[config.mk]
export PLATFORM = ihp-sg13g2
export DESIGN_NAME = fx_accum_pipe
export DESIGN_NICKNAME = d
export VERILOG_FILES = /design/src/rtl/fx_pkg.sv /design/src/rtl/fx_half_add.sv /design/src/rtl/fx_accum_pipe.sv
export SDC_FILE = /design/constraint.sdc
export NUM_CORES = 1
export LEC_CHECK = 0
export BUFFER_PORTS_ARGS = -buffer_cell sg13g2_buf_2
export CAP_MARGIN = 20
export CORE_ASPECT_RATIO = 0.9
export CORE_MARGIN = 35
export CORE_UTILIZATION = 47
export DETAILED_ROUTE_END_ITERATION = 8
export GPL_TIMING_DRIVEN = 0
export PLACE_DENSITY = 0.69
export SKIP_CTS_REPAIR_TIMING = 1
export SYNTH_ARGS = -nofsm -noshare
export SYNTH_HDL_FRONTEND = slang
export SYNTH_SLANG_ARGS = --single-unit
export TNS_END_PERCENT = 1
[constraint.sdc]
create_clock -name clk -period 3.45 [get_ports clk]
set_input_delay 0 -clock clk [delete_from_list [all_inputs] [get_ports clk]]
set_output_delay 0 -clock clk [all_outputs]
set_load 0.01 [all_outputs]
[src/rtl/fx_pkg.sv]
// fx_pkg: shared types, constants and helpers for the fixed-point
// accumulator datapath.
//   fx_t        signed Q(FX_INT_W).(FX_FRAC_W) word at the default width
//   FX_MAX/MIN  saturation limits of fx_t
//   ovf_detect  signed-add overflow from operand and result sign bits
package fx_pkg;

  localparam int FX_INT_W    = 16;
  localparam int FX_FRAC_W   = 16;
  localparam int FX_W        = FX_INT_W + FX_FRAC_W;
  localparam int FX_CHANNELS = 4;

  typedef logic signed [FX_W-1:0] fx_t;

  localparam fx_t FX_MAX = {1'b0, {(FX_W-1){1'b1}}};
  localparam fx_t FX_MIN = {1'b1, {(FX_W-1){1'b0}}};

  // Overflow occurs only when both operands share a sign and the result does not.
  function automatic logic ovf_detect(input logic a_sign, input logic b_sign,
                                      input logic r_sign);
    return (a_sign == b_sign) && (r_sign != a_sign);
  endfunction

endpackage

[src/rtl/fx_half_add.sv]
// fx_half_add: N-bit unsigned adder with carry-in and carry-out, used for
// both halves of the split accumulator add.
//   a, b  N-bit addends
//   cin   carry into bit 0
//   sum   N-bit sum
//   cout  carry out of bit N-1
module fx_half_add #(
  parameter int N = 16
) (
  input  logic [N-1:0] a,
  input  logic [N-1:0] b,
  input  logic         cin,
  output logic [N-1:0] sum,
  output logic         cout
);

  logic [N:0] total;

  always_comb begin
    total = {1'b0, a} + {1'b0, b} + {{N{1'b0}}, cin};
  end

  assign sum  = total[N-1:0];
  assign cout = total[N];

endmodule

[src/rtl/fx_accum_pipe.sv]
// fx_accum_pipe: pipelined multi-channel signed fixed-point accumulator.
// S1 reads the channel's running sum and adds the fractional halves; S2 adds
// the integer halves with the registered carry, detects overflow, optionally
// saturates, writes the sum back and loads the output register.
//   clk, rst                     clock, synchronous active-high reset
//   in_valid/in_ready            input handshake
//   in_ch, in_clear, in_data     channel, start-new-sum flag, Q sample
//   out_valid/out_ready          output handshake
//   out_ch, out_data, out_ovf    channel, new sum, overflow flag
module fx_accum_pipe
  import fx_pkg::*;
#(
  parameter int INT_W    = FX_INT_W,
  parameter int FRAC_W   = FX_FRAC_W,
  parameter int CHANNELS = FX_CHANNELS,
  parameter bit SATURATE = 1'b1,
  parameter int W        = INT_W + FRAC_W,
  parameter int CW       = (CHANNELS > 1) ? $clog2(CHANNELS) : 1
) (
  input  logic          clk,
  input  logic          rst,
  input  logic          in_valid,
  output logic          in_ready,
  input  logic [CW-1:0] in_ch,
  input  logic          in_clear,
  input  logic [W-1:0]  in_data,
  output logic          out_valid,
  input  logic          out_ready,
  output logic [CW-1:0] out_ch,
  output logic [W-1:0]  out_data,
  output logic          out_ovf
);

  localparam logic [W-1:0] SAT_MAX = {1'b0, {(W-1){1'b1}}};
  localparam logic [W-1:0] SAT_MIN = {1'b1, {(W-1){1'b0}}};

  // S1 stage
  logic              s1_valid_q, s1_valid_d;
  logic [W-1:0]      s1_data_q,  s1_data_d;
  logic [CW-1:0]     s1_ch_q,    s1_ch_d;
  logic              s1_clear_q, s1_clear_d;

  // S2 stage
  logic              s2_valid_q, s2_valid_d;
  logic [CW-1:0]     s2_ch_q,    s2_ch_d;
  logic [FRAC_W-1:0] s2_frac_q,  s2_frac_d;
  logic              s2_carry_q, s2_carry_d;
  logic [INT_W-1:0]  s2_int_a_q, s2_int_a_d;
  logic [INT_W-1:0]  s2_int_b_q, s2_int_b_d;

  // Output register
  logic              out_valid_q, out_valid_d;
  logic [CW-1:0]     out_ch_q,    out_ch_d;
  logic [W-1:0]      out_data_q,  out_data_d;
  logic              out_ovf_q,   out_ovf_d;

  // Accumulator bank kept in flops so reset clears every channel at once
  logic [W-1:0]      acc_q [CHANNELS];
  logic [W-1:0]      acc_d [CHANNELS];

  // Datapath and control nets
  logic              ch_ok;
  logic [W-1:0]      acc_rd;
  logic [FRAC_W-1:0] frac_sum;
  logic              frac_carry;
  logic [INT_W-1:0]  int_sum;
  logic              int_cout_unused;
  logic              ovf;
  logic [W-1:0]      result;
  logic              out_free, s2_adv, s2_can_load, hazard, s1_adv, accept;

  // Beats to channels outside the bank are accepted and silently dropped.
  always_comb begin
    ch_ok = (32'(in_ch) < 32'(CHANNELS));
  end

  always_comb begin
    acc_rd = s1_clear_q ? '0 : acc_q[s1_ch_q];
  end

  fx_half_add #(.N(FRAC_W)) u_frac_add (
    .a    (s1_data_q[FRAC_W-1:0]),
    .b    (acc_rd[FRAC_W-1:0]),
    .cin  (1'b0),
    .sum  (frac_sum),
    .cout (frac_carry)
  );

  // The integer carry-out is not needed: overflow is judged from the signs.
  fx_half_add #(.N(INT_W)) u_int_add (
    .a    (s2_int_a_q),
    .b    (s2_int_b_q),
    .cin  (s2_carry_q),
    .sum  (int_sum),
    .cout (int_cout_unused)
  );

  // On saturation the clamp direction follows the common operand sign.
  always_comb begin
    ovf    = ovf_detect(s2_int_a_q[INT_W-1], s2_int_b_q[INT_W-1], int_sum[INT_W-1]);
    result = {int_sum, s2_frac_q};
    if (SATURATE && ovf) begin
      result = s2_int_a_q[INT_W-1] ? SAT_MIN : SAT_MAX;
    end
  end

  // S1 may not read a channel whose update is still sitting in S2, even if S2
  // writes it this edge, because the read would see the stale sum. A clearing
  // beat ignores the stored sum, so it can follow straight behind; the write
  // order is still kept since it reaches S2 only after the older beat leaves.
  always_comb begin
    out_free    = !out_valid_q || out_ready;
    s2_adv      = s2_valid_q && out_free;
    s2_can_load = !s2_valid_q || s2_adv;
    hazard      = s1_valid_q && !s1_clear_q && s2_valid_q && (s2_ch_q == s1_ch_q);
    s1_adv      = s1_valid_q && s2_can_load && !hazard;
    in_ready    = !rst && (!s1_valid_q || s1_adv);
    accept      = in_valid && in_ready;
  end

  always_comb begin
    s1_valid_d  = s1_valid_q;
    s1_data_d   = s1_data_q;
    s1_ch_d     = s1_ch_q;
    s1_clear_d  = s1_clear_q;
    s2_valid_d  = s2_valid_q;
    s2_ch_d     = s2_ch_q;
    s2_frac_d   = s2_frac_q;
    s2_carry_d  = s2_carry_q;
    s2_int_a_d  = s2_int_a_q;
    s2_int_b_d  = s2_int_b_q;
    out_valid_d = out_valid_q;
    out_ch_d    = out_ch_q;
    out_data_d  = out_data_q;
    out_ovf_d   = out_ovf_q;
    acc_d       = acc_q;

    if (s1_adv) begin
      s1_valid_d = 1'b0;
    end
    if (accept) begin
      s1_valid_d = ch_ok;
      s1_data_d  = in_data;
      s1_ch_d    = in_ch;
      s1_clear_d = in_clear;
    end

    if (s2_adv) begin
      s2_valid_d = 1'b0;
    end
    if (s1_adv) begin
      s2_valid_d = 1'b1;
      s2_ch_d    = s1_ch_q;
      s2_frac_d  = frac_sum;
      s2_carry_d = frac_carry;
      s2_int_a_d = s1_data_q[W-1:FRAC_W];
      s2_int_b_d = acc_rd[W-1:FRAC_W];
    end

    if (out_valid_q && out_ready) begin
      out_valid_d = 1'b0;
    end
    if (s2_adv) begin
      out_valid_d      = 1'b1;
      out_ch_d         = s2_ch_q;
      out_data_d       = result;
      out_ovf_d        = ovf;
      acc_d[s2_ch_q]   = result;
    end
  end

  always_ff @(posedge clk) begin
    if (rst) begin
      s1_valid_q  <= 1'b0;
      s1_data_q   <= '0;
      s1_ch_q     <= '0;
      s1_clear_q  <= 1'b0;
      s2_valid_q  <= 1'b0;
      s2_ch_q     <= '0;
      s2_frac_q   <= '0;
      s2_carry_q  <= 1'b0;
      s2_int_a_q  <= '0;
      s2_int_b_q  <= '0;
      out_valid_q <= 1'b0;
      out_ch_q    <= '0;
      out_data_q  <= '0;
      out_ovf_q   <= 1'b0;
      for (int i = 0; i < CHANNELS; i++) begin
        acc_q[i] <= '0;
      end
    end else begin
      s1_valid_q  <= s1_valid_d;
      s1_data_q   <= s1_data_d;
      s1_ch_q     <= s1_ch_d;
      s1_clear_q  <= s1_clear_d;
      s2_valid_q  <= s2_valid_d;
      s2_ch_q     <= s2_ch_d;
      s2_frac_q   <= s2_frac_d;
      s2_carry_q  <= s2_carry_d;
      s2_int_a_q  <= s2_int_a_d;
      s2_int_b_q  <= s2_int_b_d;
      out_valid_q <= out_valid_d;
      out_ch_q    <= out_ch_d;
      out_data_q  <= out_data_d;
      out_ovf_q   <= out_ovf_d;
      acc_q       <= acc_d;
    end
  end

  assign out_valid = out_valid_q;
  assign out_ch    = out_ch_q;
  assign out_data  = out_data_q;
  assign out_ovf   = out_ovf_q;

endmodule
Yosys cells after proc, flatten, opt, wreduce, memory -nomap -nowiden
Cells that the tools add are included.
{ "classes": {"add_sub_neg": 3, "n_lt_le_gt_ge": 3, "eq_ne": 3, "mux": 15, "bitwise": 2, "reduce_logical": 23} }
{ "ops": {"columns": ["cell", "count"], "rows": [
  ["32-bit 2-to-1 mux", 6],
  ["128-bit bitwise mux", 1],
  ["32-bit binary-select mux with 2-bit select", 1],
  ["32-bit demux with 2-bit select", 1],
  ["16-bit by 16-bit adder with 17-bit output", 1],
  ["16-bit by 1-bit adder with 16-bit output", 1],
  ["16-bit adder", 1],
  ["1-bit logical AND", 11],
  ["3-bit >= comparator (second input constant)", 2],
  ["1-bit logical NOT", 6],
  ["1-bit 2-to-1 mux", 6],
  ["2-bit inverter with 3-bit output", 2],
  ["2-bit nonzero test", 3],
  ["1-bit logical OR", 3],
  ["3-bit by 1-bit < comparator with 1-bit output (second input constant)", 1],
  ["2-bit equality test", 1],
  ["1-bit equality test", 1],
  ["1-bit != test", 1]
]} }
{ "totals": {"register_bits": 252, "inputBits": 39, "output_inout_bits": 37, "elab_cells": 67} }

Logic depth before layout (Yosys ltp)
Gate-level depths: netlist (run 1).
{ "depth": {"word_depth": 10, "depth_mapped": 17, "depth_no_buf": 11} }

Hierarchy
From an unflattened synthesis (run 1), not the netlist that was laid out.
{ "hier_totals": {"hier_cells": 1465, "hier_area_um2": 25141.8} }
{ "modules_own_cells": {"columns": ["mod", "n_inst", "cells_each", "area_each_um2", "seq_area_each_um2"], "rows": [
  ["fx_accum_pipe", 1, 1239, 22670.9, 12345.2],
  ["fx_half_add", 2, 113, 1235.5, 0.0]
]} }

Least setup slack after synthesis (run 1)
OpenSTA, ideal clock, no wires.
{ "synth_path": {"path_type": "flip-flop to flip-flop", "startpoint": "register s1_ch_q[0]", "endpoint": "register s2_frac_q[12]", "setup_time_ns": 0.120, "t_arrival_ns": 1.864, "t_required_ns": 3.330, "slack_ns": 1.465, "path_stages_with_launch": 16, "n_path_buf": 4, "period_less_slack_ns": 1.985, "path_cell_list": "dfrbpq_1 -> buf_8 -> buf_16 -> mux4_1 -> nand2_1 -> nand3_1 -> nand3_1 -> buf_8 -> a221oi_1 -> o21ai_1 -> buf_4 -> and3_2 -> o21ai_1 -> a221oi_1 -> or4_1 -> and4_1"} }
{ "synth_between": {"elab_chain_len": 6, "word_cells_on_any_way": 10, "classes_between": "add/sub (1); eq/ne (1); mux (4); bitwise (1); reduce/logical (3)"} }
{ "synth_lines": {"columns": ["element", "line", "text"], "rows": [
  ["from (decl)", "fx_accum_pipe.sv:40", "logic [CW-1:0] s1_ch_q, s1_ch_d;"],
  ["from (signal assigned)", "fx_accum_pipe.sv:194", "s1_ch_q <= s1_ch_d;"],
  ["2-bit inverter with 3-bit output (not written as such)", "fx_accum_pipe.sv:78", "acc_rd = s1_clear_q ? '0 : acc_q[s1_ch_q];"],
  ["32-bit binary-select mux with 2-bit select", "fx_accum_pipe.sv:78", null],
  ["32-bit 2-to-1 mux (not written as such) (2 in a row)", "fx_accum_pipe.sv:78", null],
  ["32-bit 2-to-1 mux", "fx_accum_pipe.sv:78", null],
  ["16-bit by 16-bit adder with 17-bit output", "fx_half_add.sv:20", "total = {1'b0, a} + {1'b0, b} + {{N{1'b0}}, cin};"],
  ["to (signal assigned)", "fx_accum_pipe.sv:198", "s2_frac_q <= s2_frac_d;"],
  ["to (decl)", "fx_accum_pipe.sv:46", "logic [FRAC_W-1:0] s2_frac_q, s2_frac_d;"]
]} }
Parallel ways exist; a longest one is shown, timed or not. The select of a mux whose other input is x is not followed.
A chain may end at the register's enable or synchronous reset.

Worst setup path in the final report (run 1)
{ "layout_path": {"startpoint": "register s1_ch_q[0]", "endpoint": "register s2_int_b_q[13]"} }
{ "layout_between": {"elab_chain_len": 5, "word_cells_on_any_way": 9, "classes_between": "eq/ne (1); mux (4); bitwise (1); reduce/logical (3)"} }
{ "layout_lines": {"columns": ["element", "line", "text"], "rows": [
  ["2-bit inverter with 3-bit output (not written as such)", "fx_accum_pipe.sv:78", null],
  ["32-bit binary-select mux with 2-bit select", "fx_accum_pipe.sv:78", null],
  ["32-bit 2-to-1 mux (not written as such) (2 in a row)", "fx_accum_pipe.sv:78", null],
  ["32-bit 2-to-1 mux", "fx_accum_pipe.sv:78", null],
  ["to (signal assigned)", "fx_accum_pipe.sv:201", "s2_int_b_q <= s2_int_b_d;"],
  ["to (decl)", "fx_accum_pipe.sv:49", "logic [INT_W-1:0] s2_int_b_q, s2_int_b_d;"]
]} }
Parallel ways exist; a longest one is shown, timed or not. The select of a mux whose other input is x is not followed.

==> flow_summary.yaml, run 1 <==
clock_tree:
  htreeDepth: 3
  cts.sinks: 252
  max-clock-path-buffers: 3
  clk_pin_slew_ns: 0.03
  root_buffer: "buf_8"
  cts_tree: "built"
  worstSkewPairLatency_ns: 0.30
  cts_made_buffers: 41
power_and_ir_drop:
  vdd_drop_max_v: 0.004982
  powerDensity_nw_per_um2: 235.2
  power.total_mw: 7.050
  p_leak_nw: 1464
sta:
  finalClockSkew_ns: 0.01090
  rsz0062_at_grt: "no"
  setup_viol: 0
  period_share: 0.8868
  fin_ws_ns: 0.3904
  hold_viol_final: 0
  holdWs_ns: 0.06537
  relSlewSlack: 0.8248
  drv_slew: 0
  max_freq_mhz: 326.8
  setup_tns_ns: 0
  period_needed_ns: 3.060
  drv_fanout: 0
  tightest_slew_ns: 0.4394
critical_path:
  cp.required_ns: 3.62
  cp_data_arrival_time_ns: 3.23
  end_kind: "flop"
  critPathLaunchType: "flop"
  critPathMaxFanout: 8
  criticalPathCategory: "flop to flop"
die:
  core_um2: 50900
  die_h_um: 286.5
  taps: 0
  die_x_um: 310.6
  dieArea_um2: 88970
  initial_core_util: 0.4808
  rows: 56
  io_pins: 76
routing:
  drt_iter0_markers: 619
  drc: 0
  wl_per_cell_um: 28.94
  vias: 11773
  firstDrtPassIters: 4
  ant_nets: 0
  viasPerCell: 5.892
  finalWirelength_um: 57830
global_route:
  antenna_found_initial: 0
  grt_pass1_vias: 11814
  grt_pass1_wl_um: 86020
  grt_usage: 0.08288
  grt_max_degree: 9
  grt_overflow_total: 0
finish:
  antennaDiodeCount: 0
  multi_input_area_um2: 10470
  fill_cells: 2763
  area_growth_pct: 22.46
  finish.utilization: 0.5888
  mostFrequentLayoutCells: "252 x dfrbpq_1, 252 x tiehi, 223 x o21ai_1"
  nets: 2038
  drive_gt1_frac: 0.08909
  seq_area_um2: 12350
placement:
  post-place-ws_ns: 0.4144
  place_congestion: 0.5028
  port_buffers: 74
  hpwl_um: 46440
synth:
  ys_seq_area_frac: 0.5044
  netlist_instances: 1494
  yosysWarnings: 1
  synth_area_um2: 24480
  yosys.area.top_type: "dfrbpq_1"
  synth_flop_cell: "dfrbpq_1"
  synth_top_area_frac: 0.5044
  avgSynthCellArea_um2: 16.38
  synth.area.top_cells: "dfrbpq_1 50%, o21ai_1 8.3%, a21oi_1 8.2%"
  ys_ff_latch: 252
  synth_cell_type_count: 39
run:
  drv_cap: 0
hold_path:
  worstHoldPathType: "primary input to flop"
outcome:
  status: "finished clean"
## metal layers
layer / up-vias / GRT usage / routed length, um
Metal4: 2 / 0.001965 / 1800
Metal1: 6121 / - / -
Metal2: 5357 / 0.1849 / 27170
Metal5: - / 0 / 3
Metal3: 293 / 0.1484 / 28850
## final cells by class
cell class / count / area share
repair buffers: 211 / 0.06677
flip-flops and latches: 252 / 0.4119
clock inverters: 1 / 0.0003632
inverters: 16 / 0.002906
plain buffers: 168 / 0.05242
clock buffers: 41 / 0.05551
multi-input cells: 1057 / 0.3492
tie cells: 252 / 0.06102
## kinds of logic after synthesis
family / count (synthesis) / share of synthesized area
AND/OR/NAND/NOR: 487 / 0.1607
AO/OA/AOI/OAI: 479 / 0.1826
flip-flops: 252 / 0.5044
buffers and inverters: 184 / 0.06776
XOR/XNOR: 52 / 0.03084
multiplexers: 39 / 0.05337
other: 1 / 0.0002965
## sequential cells by signal (all words and copies together) (netlist names)
register    cells
s2_int_a_q     16
acc_q         128
out_ovf         1
s2_ch_q         2
out_ch          2
s2_carry_q      1
out_data       32
s1_data_q      32
s1_valid_q      1
s2_frac_q      16
s1_clear_q      1
s1_ch_q         2
s2_valid_q      1
out_valid       1
s2_int_b_q     16
## per-stage QoR
stage / instance area (um2) / instances
2_1_floorplan: 26300 / 1745
3_3_place_gp: 26970 / 1819
3_5_place_dp: 27700 / 1919
4_1_cts: 29370 / 1961
5_1_grt: 29970 / 1998
6_report: 29970 / 1998
## synth_stat cells, types with 2 or more instances
cell and count:
buf_2 26, nand4_1 4, and2_1 26, dfrbpq_1 252
nand2_1 199, and3_1 3, inv_1 16, a22oi_1 14
or3_1 5, a221oi_1 9, mux2_1 9, buf_16 2
or4_1 2, o21ai_1 223, nand3_1 41, buf_1 116
a21oi_2 2, a21o_1 11, xor2_1 16, nor2_2 5
nor2_1 128, nand3b_1 5, nor3_1 28, and4_1 3
xnor2_1 36, nor4_1 3, mux4_1 30, nor2b_1 7
buf_8 6, nand2b_1 11, a21oi_1 220, buf_4 17
or2_1 13
## worst paths after layout
kind,startpoint,end,slack (ns),cells past startpoint
worst max-delay path,s1_ch_q[0],s2_int_b_q[13],0.39,12
worst min-delay path,rst,s1_ch_q[1],0.07,3
worst max register to register,s1_ch_q[0],s2_int_b_q[13],0.39,12
worst min register to register,acc_q[30],acc_q[30],0.29,2
## critical path, cell delays in order (launching register included)
cell and delay [ns]:
dfrbpq_1 0.19, buf_8 0.09, buf_16 0.07, buf_1 0.27
buf_8 0.17, buf_1 0.33, buf_1 0.25, buf_1 0.40
buf_1 0.28, buf_1 0.39, mux4_1 0.32, nand3_1 0.12
a21oi_1 0.08
## report_power, final
group | switching (mW) | total [mW] | internal, mW
clock | 0.872 | 2.41 | 1.54
combinational | 0.303 | 0.529 | 0.226
sequential | 0.0353 | 4.11 | 4.07
total | 1.21 | 7.05 | 5.84
No activity file was read; power rests on OpenSTA's default activity.
==> run 2: changes to the inputs <==
--- a/config.mk
+++ b/config.mk
@@ -7,7 +7,7 @@
 export LEC_CHECK = 0
 export BUFFER_PORTS_ARGS = -buffer_cell sg13g2_buf_2
 export CAP_MARGIN = 20
-export CORE_ASPECT_RATIO = 0.9
+export CORE_ASPECT_RATIO = 0.5
 export CORE_MARGIN = 35
 export CORE_UTILIZATION = 47
 export DETAILED_ROUTE_END_ITERATION = 8
==> flow_summary.yaml, run 2 (same netlist as run 1, synthesis figures left out) <==
critical_path:
  criticalPathCategory: "flop to flop"
  critPathMaxFanout: 8
  cp_data_arrival_time_ns: 3.26
  rr_endpoint: "s2_int_b_q[8]"
  cp.required_ns: 3.58
  reg2reg_setup_slack_ns: 0.32
  critPathLaunchType: "flop"
  rr_startpoint: "s1_ch_q[0]"
  r2r_cells: 12
  end_kind: "flop"
  cp-startpoint: "s1_ch_q[0]"
  endpoint: "s2_int_b_q[8]"
finish:
  antennaDiodeCount: 0
  regMostFlops: "acc_q"
  mostFrequentLayoutCells: "252 x dfrbpq_1, 252 x tiehi, 223 x o21ai_1"
  largest_reg_flops: 128
  finish.utilization: 0.6035
  nets: 2038
  fill_cells: 2658
  drive_gt1_frac: 0.08909
  area_growth_pct: 23.26
power_and_ir_drop:
  vdd_drop_max_v: 0.01126
  p_leak_nw: 1402
  powerDensity_nw_per_um2: 240.8
  power.total_mw: 7.264
sta:
  setup_tns_ns: 0
  period_share: 0.9062
  relSlewSlack: 0.8186
  hold_viol_final: 0
  max_freq_mhz: 319.9
  drv_slew: 0
  period_needed_ns: 3.126
  rsz0062_at_grt: "no"
  finalClockSkew_ns: 0.007227
  drv_fanout: 0
  setup_viol: 0
  tightest_slew_ns: 0.4548
routing:
  drc: 0
  firstDrtPassIters: 5
  drt_iter0_markers: 568
  vias: 11652
  finalWirelength_um: 56820
  viasPerCell: 5.832
  ant_nets: 0
  wl_per_cell_um: 28.44
die:
  dieArea_um2: 90860
  core_um2: 49990
  rows: 41
  initial_core_util: 0.4896
  taps: 0
  io_pins: 76
  die_h_um: 231.4
  die_x_um: 392.7
clock_tree:
  worstSkewPairLatency_ns: 0.26
  root_buffer: "buf_16"
  cts_tree: "built"
  clk_pin_slew_ns: 0.02
  cts.sinks: 252
  cts_made_buffers: 41
  max-clock-path-buffers: 3
  htreeDepth: 3
placement:
  hpwl_um: 45130
  port_buffers: 74
  place_congestion: 0.4600
global_route:
  grt_max_degree: 9
  grt_usage: 0.07912
  grt_pass1_wl_um: 84660
  antenna_found_initial: 0
  grt_overflow_total: 0
  grt_pass1_vias: 11838
run:
  drv_cap: 0
hold_path:
  worstHoldPathType: "primary input to flop"
outcome:
  status: "finished clean"
## run 2: where the power goes
part	switching, mW	total, mW	internal (mW)
logic	0.301	0.528	0.226
clock network	0.896	2.63	1.73
registers	0.0328	4.11	4.07
## run 2: final cells by class
cell class                 count  area, um2  share of cell area
buffer                       168       1571             0.05208
clock buffer                  41       1860             0.06164
clock inverter                 1      10.89           0.0003608
inverter                      16      87.09            0.002887
multi-input combinational   1057      10470              0.3469
sequential                   252      12350              0.4092
tie                          252       1829             0.06062
timing repair buffer         211       2001             0.06633
## run 2: critical path, stage by stage, from the launching register on
cell and delay (ns):
dfrbpq_1 0.19, buf_8 0.08, buf_16 0.07, buf_1 0.27
buf_8 0.17, buf_1 0.32, buf_1 0.24, buf_1 0.41
buf_1 0.30, buf_1 0.41, mux4_1 0.31, nand3_1 0.14
a21oi_1 0.09
## run 2: worst min-delay path by stage
| stage | slack (ns) | from | to | cells after the start |
|---|---|---|---|---|
| 3_5_place_dp | 0.16 | in_data[7] | s1_data_q[7] | 3 |
| 5_1_grt | 0.13 | rst | s1_ch_q[1] | 3 |
| 3_3_place_gp | 0.16 | in_data[14] | s1_data_q[14] | 3 |
| 6_report | 0.15 | rst | s1_clear_q | 3 |
| 4_1_cts | -0.14 | in_data[1] | s1_data_q[1] | 3 |
| 2_1_floorplan | 0.09 | in_valid | s1_valid_q | 2 |
## run 2: layer usage
| layer | vias to the layer above | track usage | wire length, um |
|---|---|---|---|
| Metal5 | - | 0 | 16 |
| Metal4 | 2 | 0.0004094 | 1500 |
| Metal3 | 249 | 0.1391 | 26830 |
| Metal2 | 5297 | 0.1805 | 28470 |
| Metal1 | 6104 | - | - |
## run 2: stage by stage
| step | std cells | cell area (um2) | hold WS (ns) | setup WS (ns) |
|---|---|---|---|---|
| after floorplan | 1745 | 26300 | 0.09454 | 1.465 |
| after global placement | 1819 | 26970 | 0.1596 | 1.185 |
| after detailed placement | 1919 | 27700 | 0.1634 | 0.3129 |
| after CTS | 1961 | 29570 | -0.1396 | 0.3080 |
| after global routing | 1998 | 30170 | 0.1343 | 0.1166 |
| final | 1998 | 30170 | 0.1485 | 0.3237 |
==> run 3: changes to the inputs <==
--- a/config.mk
+++ b/config.mk
@@ -9,10 +9,10 @@
 export CAP_MARGIN = 20
 export CORE_ASPECT_RATIO = 0.5
 export CORE_MARGIN = 35
-export CORE_UTILIZATION = 47
+export CORE_UTILIZATION = 55
 export DETAILED_ROUTE_END_ITERATION = 8
 export GPL_TIMING_DRIVEN = 0
-export PLACE_DENSITY = 0.69
+export PLACE_DENSITY = 0.78
 export SKIP_CTS_REPAIR_TIMING = 1
 export SYNTH_ARGS = -nofsm -noshare
 export SYNTH_HDL_FRONTEND = slang
==> flow_summary.yaml, run 3 (same netlist as run 1, synthesis figures left out) <==
outcome:
  status: "finished clean"
die:
  dieArea_um2: 80730
  die_h_um: 219.2
  taps: 0
  rows: 38
  core_um2: 42820
  io_pins: 76
  die_x_um: 368.3
  initial_core_util: 0.5717
placement:
  post-place-ws_ns: 0.3668
  dpl.cell_count: 1919
  place_congestion: 0.4947
  hpwl_um: 47100
  placed_area_um2: 27700
  port_buffers: 74
routing:
  dr_wl_metal4_um: 1710
  viasPerCell: 5.931
  wl_metal3_um: 30230
  wl_per_cell_um: 29.82
  firstDrtPassIters: 5
  wl_metal2_um: 27470
  vias: 11850
  finalWirelength_um: 59590
  drt_iter0_markers: 638
  drc: 0
  ant_nets: 0
clock_tree:
  worstSkewPairLatency_ns: 0.26
  htreeDepth: 3
  root_buffer: "buf_16"
  cts_tree: "built"
  clk_pin_slew_ns: 0.03
  cts_made_buffers: 41
  cts.sinks: 252
  max-clock-path-buffers: 3
global_route:
  grt_pass1_vias: 12047
  antenna_found_initial: 0
  grt_pass1_wl_um: 87930
  grt_usage: 0.09310
  grt_overflow_total: 0
  grt_max_degree: 9
finish:
  area_growth_pct: 23.26
  design_area_um2: 30170
  largest_reg_flops: 128
  mostFrequentLayoutCells: "252 x dfrbpq_1, 252 x tiehi, 223 x o21ai_1"
  fin_cells: 1998
  regMostFlops: "acc_q"
  antennaDiodeCount: 0
  drive_gt1_frac: 0.08909
  nets: 2038
  finish.utilization: 0.7046
sta:
  drv_fanout: 0
  period_needed_ns: 3.179
  fin_ws_ns: 0.2707
  hold_viol_final: 0
  holdWs_ns: 0.1230
  rsz0062_at_grt: "no"
  period_share: 0.9215
  max_freq_mhz: 314.5
  relSlewSlack: 0.8077
  setup_viol: 0
  drv_slew: 0
  finalClockSkew_ns: 0.007297
  setup_tns_ns: 0
  tightest_slew_ns: 0.4821
power_and_ir_drop:
  powerDensity_nw_per_um2: 241.4
  power.total_mw: 7.282
  vdd_drop_max_v: 0.01198
  p_leak_nw: 979.2
critical_path:
  critPathLaunchType: "flop"
  cp.required_ns: 3.58
  criticalPathCategory: "flop to flop"
  end_kind: "flop"
  critPathMaxFanout: 8
  cp_data_arrival_time_ns: 3.31
run:
  drv_cap: 0
hold_path:
  worstHoldPathType: "primary input to flop"
==> run 3: cell counts in the layout (fill, tap and decap cells not counted) <==
Identical to the previous run, type by type.
==> run 3: layout make-up <==
type | count | area (um2)
Buffer | 168 | 1571
Clock buffer | 41 | 1860
Clock inverter | 1 | 10.89
Fill cell | 1983 | 12650
Inverter | 16 | 87.09
Multi-Input combinational cell | 1057 | 10470
Sequential cell | 252 | 12350
Tie cell | 252 | 1829
Timing Repair Buffer | 211 | 2001
==> run 3: per-layer routing <==
metal,global-route usage,share of wire,up-vias
Metal1,-,-,6110
Metal3,0.1753,0.51,317
Metal5,0.0008324,0.0030,-
Metal4,0.0002593,0.029,8
Metal2,0.1975,0.46,5415
==> run 3: worst max-delay path: stages, from the launching register on <==
cell and delay, ns:
dfrbpq_1 0.18, buf_8 0.08, buf_16 0.07, buf_1 0.29, buf_8 0.17, buf_1 0.33
buf_1 0.26, buf_1 0.41, buf_1 0.24, buf_1 0.42, mux4_1 0.35, nand3_1 0.15
a21oi_1 0.10
==> run 3: worst paths after layout <==
path / start / end / slack, ns / cells after the start
worst max-delay path: s1_ch_q[0] / s2_int_b_q[11] / 0.27 / 12
worst min register to register: s1_data_q[18] / s2_int_a_q[2] / 0.30 / 2
worst max register to register: s1_ch_q[0] / s2_int_b_q[11] / 0.27 / 12
worst min-delay path: rst / s1_ch_q[1] / 0.12 / 3
==> run 3: report_power, final <==
part / internal (mW) / total (mW) / switching, mW
registers: 4.07 / 4.11 / 0.0362
logic: 0.227 / 0.538 / 0.312
clock network: 1.73 / 2.63 / 0.901
total: 6.03 / 7.28 / 1.25
